File: config.mk
export PLATFORM = ihp-sg13g2
export DESIGN_NAME = dcp_arb_unit_flat
export DESIGN_NICKNAME = d
export VERILOG_FILES = /design/src/rtl/dcp_arb_unit_if.sv /design/src/rtl/dcp_arb_unit.sv /design/src/flat_wrapper.sv
export SDC_FILE = /design/constraint.sdc
export NUM_CORES = 1
export LEC_CHECK = 0
export ABC_AREA = 1
export BUFFER_PORTS_ARGS = -buffer_cell sg13g2_buf_2
export CELL_PAD_IN_SITES_DETAIL_PLACEMENT = 0
export CELL_PAD_IN_SITES_GLOBAL_PLACEMENT = 1
export CORE_ASPECT_RATIO = 1.25
export CORE_MARGIN = 35
export CORE_UTILIZATION = 38
export CTS_BUF_LIST = sg13g2_buf_2 sg13g2_buf_4 sg13g2_buf_8
export CTS_CLUSTER_DIAMETER = 120
export CTS_CLUSTER_SIZE = 6
export DETAILED_ROUTE_END_ITERATION = 8
export GPL_TIMING_DRIVEN = 0
export PLACE_DENSITY_LB_ADDON = 0.1
export SLEW_MARGIN = 20
export SYNTH_ARGS = -nofsm -noshare
export SYNTH_HDL_FRONTEND = slang
export SYNTH_SLANG_ARGS = --single-unit
File: constraint.sdc
create_clock -name iClk -period 4.11 [get_ports iClk]
set_clock_uncertainty 0.1 [all_clocks]
set_input_delay 0.411 -clock iClk [delete_from_list [all_inputs] [get_ports iClk]]
set_output_delay 0.411 -clock iClk [all_outputs]
set_load 0.05 [all_outputs]
File: src/rtl/dcp_arb_unit_if.sv
// Stream bundle for dcp_arb_unit: ANUM flattened input lanes merged into one output lane.
// The slave modport is the arbiter's view and the master modport is the traffic source/sink view.
`default_nettype none

interface dcp_arb_unit_if #(
    parameter int DW   = 8,
    parameter int AW   = 4,
    parameter int ANUM = 4,
    parameter int SW   = $clog2(ANUM)
);
    logic [ANUM-1:0]    iVld;
    logic [ANUM*DW-1:0] iPld;
    logic [ANUM*AW-1:0] iDst;
    logic [ANUM-1:0]    iLast;
    logic [ANUM-1:0]    oRdy;
    logic               oVld;
    logic [DW-1:0]      oPld;
    logic [AW-1:0]      oDst;
    logic               oLast;
    logic [SW-1:0]      oSrc;
    logic               iRdyOut;

    modport slave (
        input  iVld, iPld, iDst, iLast, iRdyOut,
        output oRdy, oVld, oPld, oDst, oLast, oSrc
    );

    modport master (
        output iVld, iPld, iDst, iLast, iRdyOut,
        input  oRdy, oVld, oPld, oDst, oLast, oSrc
    );
endinterface

`default_nettype wire

File: src/rtl/dcp_arb_unit.sv
// dcp_arb_unit: round-robin N-to-1 stream merge with an optional per-packet grant lock
// and a single registered output stage.
`default_nettype none

module dcp_arb_unit #(
    parameter int DW   = 8,
    parameter int AW   = 4,
    parameter int ANUM = 4,
    parameter int LOCK = 1,
    parameter int SW   = $clog2(ANUM)
) (
    input  wire logic      iClk,
    input  wire logic      iRst_n,
    dcp_arb_unit_if.slave  bus
);

    typedef enum logic [0:0] {
        ST_IDLE   = 1'b0,
        ST_LOCKED = 1'b1
    } state_t;

    state_t          state_q, state_d;
    logic [SW-1:0]   lsrc_q,  lsrc_d;
    logic [SW-1:0]   ptr_q,   ptr_d;
    logic            vld_q,   vld_d;
    logic [DW-1:0]   pld_q,   pld_d;
    logic [AW-1:0]   dst_q,   dst_d;
    logic            last_q,  last_d;
    logic [SW-1:0]   src_q,   src_d;

    logic            srch_hit;
    logic [SW-1:0]   srch_idx;
    logic            gnt_hit;
    logic [SW-1:0]   gnt_idx;
    logic            load;
    logic            accept;
    logic            sel_last;

    // Rotating search starting at ptr; the index wraps explicitly so ANUM need not be a power of two.
    always_comb begin
        logic [SW:0] cand;
        cand     = '0;
        srch_hit = 1'b0;
        srch_idx = '0;
        for (int k = 0; k < ANUM; k++) begin
            cand = {1'b0, ptr_q} + (SW+1)'(k);
            if (cand >= (SW+1)'(ANUM)) begin
                cand = cand - (SW+1)'(ANUM);
            end
            if (!srch_hit && bus.iVld[cand[SW-1:0]]) begin
                srch_hit = 1'b1;
                srch_idx = cand[SW-1:0];
            end
        end
    end

    // A locked source keeps the grant even while its valid is low mid-packet.
    assign gnt_hit  = (state_q == ST_LOCKED) ? 1'b1   : srch_hit;
    assign gnt_idx  = (state_q == ST_LOCKED) ? lsrc_q : srch_idx;
    assign load     = ~vld_q | bus.iRdyOut;
    assign accept   = load & gnt_hit & bus.iVld[gnt_idx];
    assign sel_last = bus.iLast[gnt_idx];

    assign bus.oRdy = (load && gnt_hit && iRst_n) ? (ANUM'(1) << gnt_idx) : '0;

    always_comb begin
        state_d = state_q;
        lsrc_d  = lsrc_q;
        ptr_d   = ptr_q;
        vld_d   = vld_q;
        pld_d   = pld_q;
        dst_d   = dst_q;
        last_d  = last_q;
        src_d   = src_q;
        if (accept) begin
            vld_d  = 1'b1;
            pld_d  = bus.iPld[gnt_idx*DW +: DW];
            dst_d  = bus.iDst[gnt_idx*AW +: AW];
            last_d = sel_last;
            src_d  = gnt_idx;
            ptr_d  = (gnt_idx == SW'(ANUM-1)) ? '0 : gnt_idx + SW'(1);
            if (LOCK != 0) begin
                case (state_q)
                    ST_IDLE: begin
                        if (!sel_last) begin
                            state_d = ST_LOCKED;
                            lsrc_d  = gnt_idx;
                        end
                    end
                    ST_LOCKED: begin
                        if (sel_last) begin
                            state_d = ST_IDLE;
                        end
                    end
                    default: state_d = ST_IDLE;
                endcase
            end
        end else if (load) begin
            vld_d = 1'b0;
        end
    end

    always_ff @(posedge iClk or negedge iRst_n) begin
        if (!iRst_n) begin
            state_q <= ST_IDLE;
            lsrc_q  <= '0;
            ptr_q   <= '0;
            vld_q   <= 1'b0;
            pld_q   <= '0;
            dst_q   <= '0;
            last_q  <= 1'b0;
            src_q   <= '0;
        end else begin
            state_q <= state_d;
            lsrc_q  <= lsrc_d;
            ptr_q   <= ptr_d;
            vld_q   <= vld_d;
            pld_q   <= pld_d;
            dst_q   <= dst_d;
            last_q  <= last_d;
            src_q   <= src_d;
        end
    end

    assign bus.oVld  = vld_q;
    assign bus.oPld  = pld_q;
    assign bus.oDst  = dst_q;
    assign bus.oLast = last_q;
    assign bus.oSrc  = src_q;

endmodule

`default_nettype wire

File: src/flat_wrapper.sv
// flat-port wrapper written by rule: the top's interface ports become plain ports
module dcp_arb_unit_flat 
#(
    parameter int DW   = 8,
    parameter int AW   = 4,
    parameter int ANUM = 4,
    parameter int LOCK = 1,
    parameter int SW   = $clog2(ANUM)
)
  (iClk, iRst_n, bus_iVld, bus_iPld, bus_iDst, bus_iLast, bus_iRdyOut, bus_oRdy, bus_oVld, bus_oPld, bus_oDst, bus_oLast, bus_oSrc);
  dcp_arb_unit_if #(.DW(DW), .AW(AW), .ANUM(ANUM), .SW(SW)) bus_i ();
  input  wire logic iClk;
  input  wire logic iRst_n;
  input wire logic [$bits(bus_i.iVld)-1:0] bus_iVld;
  input wire logic [$bits(bus_i.iPld)-1:0] bus_iPld;
  input wire logic [$bits(bus_i.iDst)-1:0] bus_iDst;
  input wire logic [$bits(bus_i.iLast)-1:0] bus_iLast;
  input wire logic [$bits(bus_i.iRdyOut)-1:0] bus_iRdyOut;
  output wire logic [$bits(bus_i.oRdy)-1:0] bus_oRdy;
  output wire logic [$bits(bus_i.oVld)-1:0] bus_oVld;
  output wire logic [$bits(bus_i.oPld)-1:0] bus_oPld;
  output wire logic [$bits(bus_i.oDst)-1:0] bus_oDst;
  output wire logic [$bits(bus_i.oLast)-1:0] bus_oLast;
  output wire logic [$bits(bus_i.oSrc)-1:0] bus_oSrc;
  assign bus_i.iVld = bus_iVld;
  assign bus_i.iPld = bus_iPld;
  assign bus_i.iDst = bus_iDst;
  assign bus_i.iLast = bus_iLast;
  assign bus_i.iRdyOut = bus_iRdyOut;
  assign bus_oRdy = bus_i.oRdy;
  assign bus_oVld = bus_i.oVld;
  assign bus_oPld = bus_i.oPld;
  assign bus_oDst = bus_i.oDst;
  assign bus_oLast = bus_i.oLast;
  assign bus_oSrc = bus_i.oSrc;
  dcp_arb_unit #(.DW(DW), .AW(AW), .ANUM(ANUM), .LOCK(LOCK), .SW(SW)) u_core (.iClk(iClk), .iRst_n(iRst_n), .bus(bus_i));
endmodule
Word-level counts from Yosys, hierarchy flattened:

Cells that the tools add are included.

* bits in registers: 21
* bits of input ports: 59
* output and inout bits: 20
* logic and storage cells: 76

* add/sub/neg operators: 8
* order comparisons: 9
* equality and inequality tests: 1
* shift operators: 3
* mux-type cells: 31
* bitwise gates (word level): 6
* reduce and logical (&&, ||, !) cells: 10

Operators by type and width (number)
* $shiftx 32x6->8: 1
* $mux 2: 10
* $shiftx 16x5->4: 1
* $lt 2x3->1 const B: 5
* $mux 1: 14
* $bmux 1 s2: 6
* $ge 3x3->1 const B: 3
* $sub 2x1->2 const B: 4
* $add 2x2->3 const B: 2
* $logic_and 1x1->1: 5
* $mux 4: 1
* $shl 1x2->4 const A: 1
* $add 2x1->3 const B: 1
* $ge 2x3->1 const B: 1
* $logic_not 1->1: 3
* $not 1->1: 3
* $reduce_and 3->1: 1
* $add 2x1->2 const B: 1
* $and 1x1->1: 2
* $eq 2x2->1 const B: 1
* $reduce_bool 2->1: 1
* $or 1x1->1: 1

Depth between registers and ports, before layout:

* depth in word-level cells: 19
* mapped depth: 19
* mapped depth without buffers: 18

Least setup slack after synthesis:

Ideal clock, no wire load.

* kind: input to output
* start: input bus_iVld[0]
* end: output bus_oRdy[1]
* data arrival time: 1.471 ns
* required time: 3.599 ns
* setup slack: 2.128 ns
* cell stages on the path: 9
* path buffers: 0
* path through: nand2_1 > nand2_1 > nand2_1 > nand2_1 > nor2_1 > nor2_1 > nor2_1 > a21oi_1 > nor3_1

* cells in the longest elaborated chain, start to end: 16
* elaborated cells between the ends (all ways): 28
* classes of those cells: 1 x shift; 19 x mux; 8 x reduce/logical

RTL lines
* start, declared: line flat_wrapper.sv:14 `input wire logic [$bits(bus_i.iVld)-1:0] bus_iVld;`
* $bmux 1 s2: line dcp_arb_unit.sv:50 `if (!srch_hit && bus.iVld[cand[SW-1:0]]) begin`
* $mux 1 (not written as such): line dcp_arb_unit.sv:50
* $mux 1: line dcp_arb_unit.sv:50
* $logic_not 1->1: line dcp_arb_unit.sv:50
* $logic_and 1x1->1: line dcp_arb_unit.sv:50
* $mux 1: line dcp_arb_unit.sv:50
* $logic_not 1->1: line dcp_arb_unit.sv:50
* $logic_and 1x1->1: line dcp_arb_unit.sv:50
* $mux 1: line dcp_arb_unit.sv:50
* $logic_not 1->1: line dcp_arb_unit.sv:50
* $logic_and 1x1->1: line dcp_arb_unit.sv:50
* $mux 1: line dcp_arb_unit.sv:50
* $mux 1: line dcp_arb_unit.sv:58 `assign gnt_hit = (state_q == ST_LOCKED) ? 1'b1 : srch_hit;`
* $logic_and 1x1->1 (2 in a row): line dcp_arb_unit.sv:64 `assign bus.oRdy = (load && gnt_hit && iRst_n) ? (ANUM'(1) << gnt_idx) : '0;`
* $mux 4 *: line dcp_arb_unit.sv:64
* end, declared: line flat_wrapper.sv:19 `output wire logic [$bits(bus_i.oRdy)-1:0] bus_oRdy;`

Mark *: on every way between the ends. The rest lies on a longest branch, timed or not. The select of a mux whose other input is x is not followed.

Final worst setup path:

* start: register u_core.ptr_q[0]
* end: register u_core.dst_q[3], in the netlist u_core.bus.oDst[3]

* cells in the longest elaborated chain, start to end: 18
* elaborated cells between the ends (all ways): 44
* classes of those cells: 7 x add/sub; 4 x order compare; 1 x shift; 24 x mux; 2 x bitwise; 6 x reduce/logical

RTL lines
* start, declared: line dcp_arb_unit.sv:24 `logic [SW-1:0] ptr_q, ptr_d;`
* start signal, assigned: line dcp_arb_unit.sv:116 `ptr_q <= ptr_d;`
* parallel branches: the longest is 18 deep, another holds $add 2x1->3
* end signal, assigned: line dcp_arb_unit.sv:119 `dst_q <= dst_d;`
* end, declared: line dcp_arb_unit.sv:27 `logic [AW-1:0] dst_q, dst_d;`

Several ways; the timed one is not identified. The select of a mux whose other input is x is not followed.
A chain may end at the register's enable or synchronous reset.

==> impl_metrics.toml <==
[drt]
drc = 0
drt_iter0_markers = 104
vias = 1697
ant_nets = 0
wl_per_cell_um = 28.2
wl_mm = 8.64
viasPerCell = 5.55
drtPass1Iterations = 5

[logic_synthesis]
yosys_warnings = 1
synth.avg_cell_area_um2 = 12.7
synth_fp_nets = 266
synth_seq_area_share_pct = 39.0
synth.cell_area_mm2 = 0.00264
synth_cells = 207
ys_ff_latch = 21
synth_cell_types = 24

[placement]
place_hpwl_mm = 7.54
gp_congestion = 0.601
numPortBuffers = 78

[setup_path]
timing.rr.end = "u_core.bus.oDst[3]$_DFFE_PN0P_"
criticalPathCategory = "flop to flop"
timing.rr.start = "u_core.ptr_q[0]$_DFFE_PN0P_"
reg2regPathDepth = 20
critPathLaunchType = "flop"
critPathCaptureType = "flop"
crit_arrival_ns = 2.51
crit_fanout = 8
cp_data_required_time_ns = 4.07
reg2reg_slack_ns = 1.56

[timing]
setup_viol = 0
worst_slew_pin_slew_ns = 0.294
finalHoldViolations = 0
finalCritPeriodShare_pct = 62.0
fin_setup_tns_ns = 0
relSlewSlack_pct = 88.3
rsz0062_at_grt = "no"
period_needed_ns = 2.55
drv_fanout = 0
fmax_ghz = 0.392
drv_slew = 0

[floorplan]
die_width_um = 145
die_area_mm2 = 0.0236
ios = 79
fp.dieH_um = 163
well_tap_count = 0
initial_utilization_pct = 40.8
core-area_mm2 = 0.00647
core.rowCount = 23

[hold_path]
hp-class = "flop to flop"
hold_end = "u_core.lsrc_q[0]$_DFFE_PN0P_"
min_path_cells = 2
min_from = "u_core.lsrc_q[0]$_DFFE_PN0P_"

[finish]
n_antenna_cell = 0
layout_commonest_cell = "buf_2"
drive_gt1_share_pct = 31.4
syn_to_final_growth_pct = 33.8
mostFrequentLayoutCells = "81 x buf_2, 41 x nand2_1, 37 x nor2_1"
layout.nets = 364

[cts]
postCtsSetupBuffers = 0
cts_made_buffers = 5
root_buffer = "buf_4"
cts_buffer_depth = 2
hold_buffers = 0
clkSinkCount = 21
insertion_delay_ns = 0.19
path_clk_slew_ns = 0.04
cts_resized = 0
cts_tree = "done"
htreeDepth = 2

[grt]
grt_usage_pct = 4.85
grt.overflow.total = 0
grt_max_degree = 9
grt_first_pass_wirelength_mm = 12.3
antenna_found_initial = 0
grt_pass1_vias = 1696

[run_status]
status = "finished, final reports clean"

[job]
max-cap-violations = 0
critical path, stage by stage, from the launching register on:
cell      delay, ns
dfrbpq_1       0.21
buf_8          0.09
buf_1          0.16
nor2_1         0.10
nor3_1         0.16
nor2_1         0.07
nand2_1        0.04
nand3_1        0.10
nand2_1        0.07
nand2_2        0.06
buf_1          0.16
nor2_2         0.17
nand2_1        0.08
nand2_1        0.04
nor2_1         0.04
nor2b_2        0.08
buf_4          0.11
buf_1          0.17
buf_8          0.12
buf_1          0.18
a21oi_1        0.11
metrics by stage:
step | utilization [%] | cell area, µm² | hold slack [ns] | setup slack (ns) | std cells
5_1_grt | 54.6 | 3530 | 0.208 | 1.30 | 306
3_5_place_dp | 53.2 | 3440 | 0.182 | 1.57 | 298
2_1_floorplan | - | 2640 | 0.164 | 2.13 | 207
6_report | 54.6 | 3530 | 0.198 | 1.56 | 306
4_1_cts | 54.6 | 3530 | 0.195 | 1.58 | 306
3_3_place_gp | 51.7 | 3350 | 0.178 | 2.02 | 285
cell usage after synthesis (all sizes together):
master | instances | area, µm²
xnor2 | 1 | 14.5
nor2b | 4 | 43.5
nand2 | 43 | 319
a21o | 1 | 12.7
nand3 | 9 | 81.6
nor2 | 39 | 290
and2 | 12 | 109
nand4 | 1 | 10.9
nand2b | 3 | 27.2
buf | 9 | 111
xor2 | 1 | 14.5
a21oi | 17 | 154
inv | 12 | 67.1
nor3 | 7 | 63.5
a22oi | 25 | 271
o21ai | 2 | 18.1
dfrbpq | 21 | 1030
routing by layer:
layer	up-vias	wire length, µm	global-route usage (%)	share of wire (%)
Metal5	-	0	0	0
Metal4	0	66	0	0.76
Metal3	23	4360	8.70	50
Metal2	762	4210	10.9	49
Metal1	912	-	-	-
kinds of logic after synthesis:
family                    Yosys count  share of synthesized area (%)
AOI/OAI and AO/OA                  45                           17.3
xor gates and xnor gates            2                           1.10
buffers and inverters              21                           6.74
DFF                                21                           39.0
and+or+nand+nor                   118                           35.8
cell type report:
type,instances,area [µm²]
inverters,12,67.1
flip-flops and latches,21,1030
clock buffers,5,72.6
multi-input cells,165,1430
fillers,425,2940
plain buffers,9,111
clock inverters,3,16.3
repair buffers,91,802
registers in the layout (all words and copies together) (netlist names):
name	cells
u_core.bus.oLast	1
u_core.bus.oSrc	2
u_core.state_q	1
u_core.bus.oPld	8
u_core.bus.oDst	4
u_core.lsrc_q	2
u_core.bus.oVld	1
u_core.ptr_q	2
worst max-delay path by stage:
stage                                      from                              to  slack (ns)  cells past startpoint
floorplan                           bus_iVld[0]                     bus_oRdy[1]        2.13                      9
global placement                    bus_iVld[2]  u_core.bus.oDst[2]$_DFFE_PN0P_        2.02                     14
detailed placement                  bus_iVld[3]  u_core.bus.oDst[3]$_DFFE_PN0P_        1.57                     21
CTS                 u_core.ptr_q[0]$_DFFE_PN0P_  u_core.bus.oDst[3]$_DFFE_PN0P_        1.58                     20
global route        u_core.ptr_q[0]$_DFFE_PN0P_  u_core.bus.oDst[2]$_DFFE_PN0P_        1.30                     22
finish              u_core.ptr_q[0]$_DFFE_PN0P_  u_core.bus.oDst[3]$_DFFE_PN0P_        1.56                     20
Power is not shown: default switching activity piles up to over one toggle a cycle in this logic, so the estimate is an artifact.
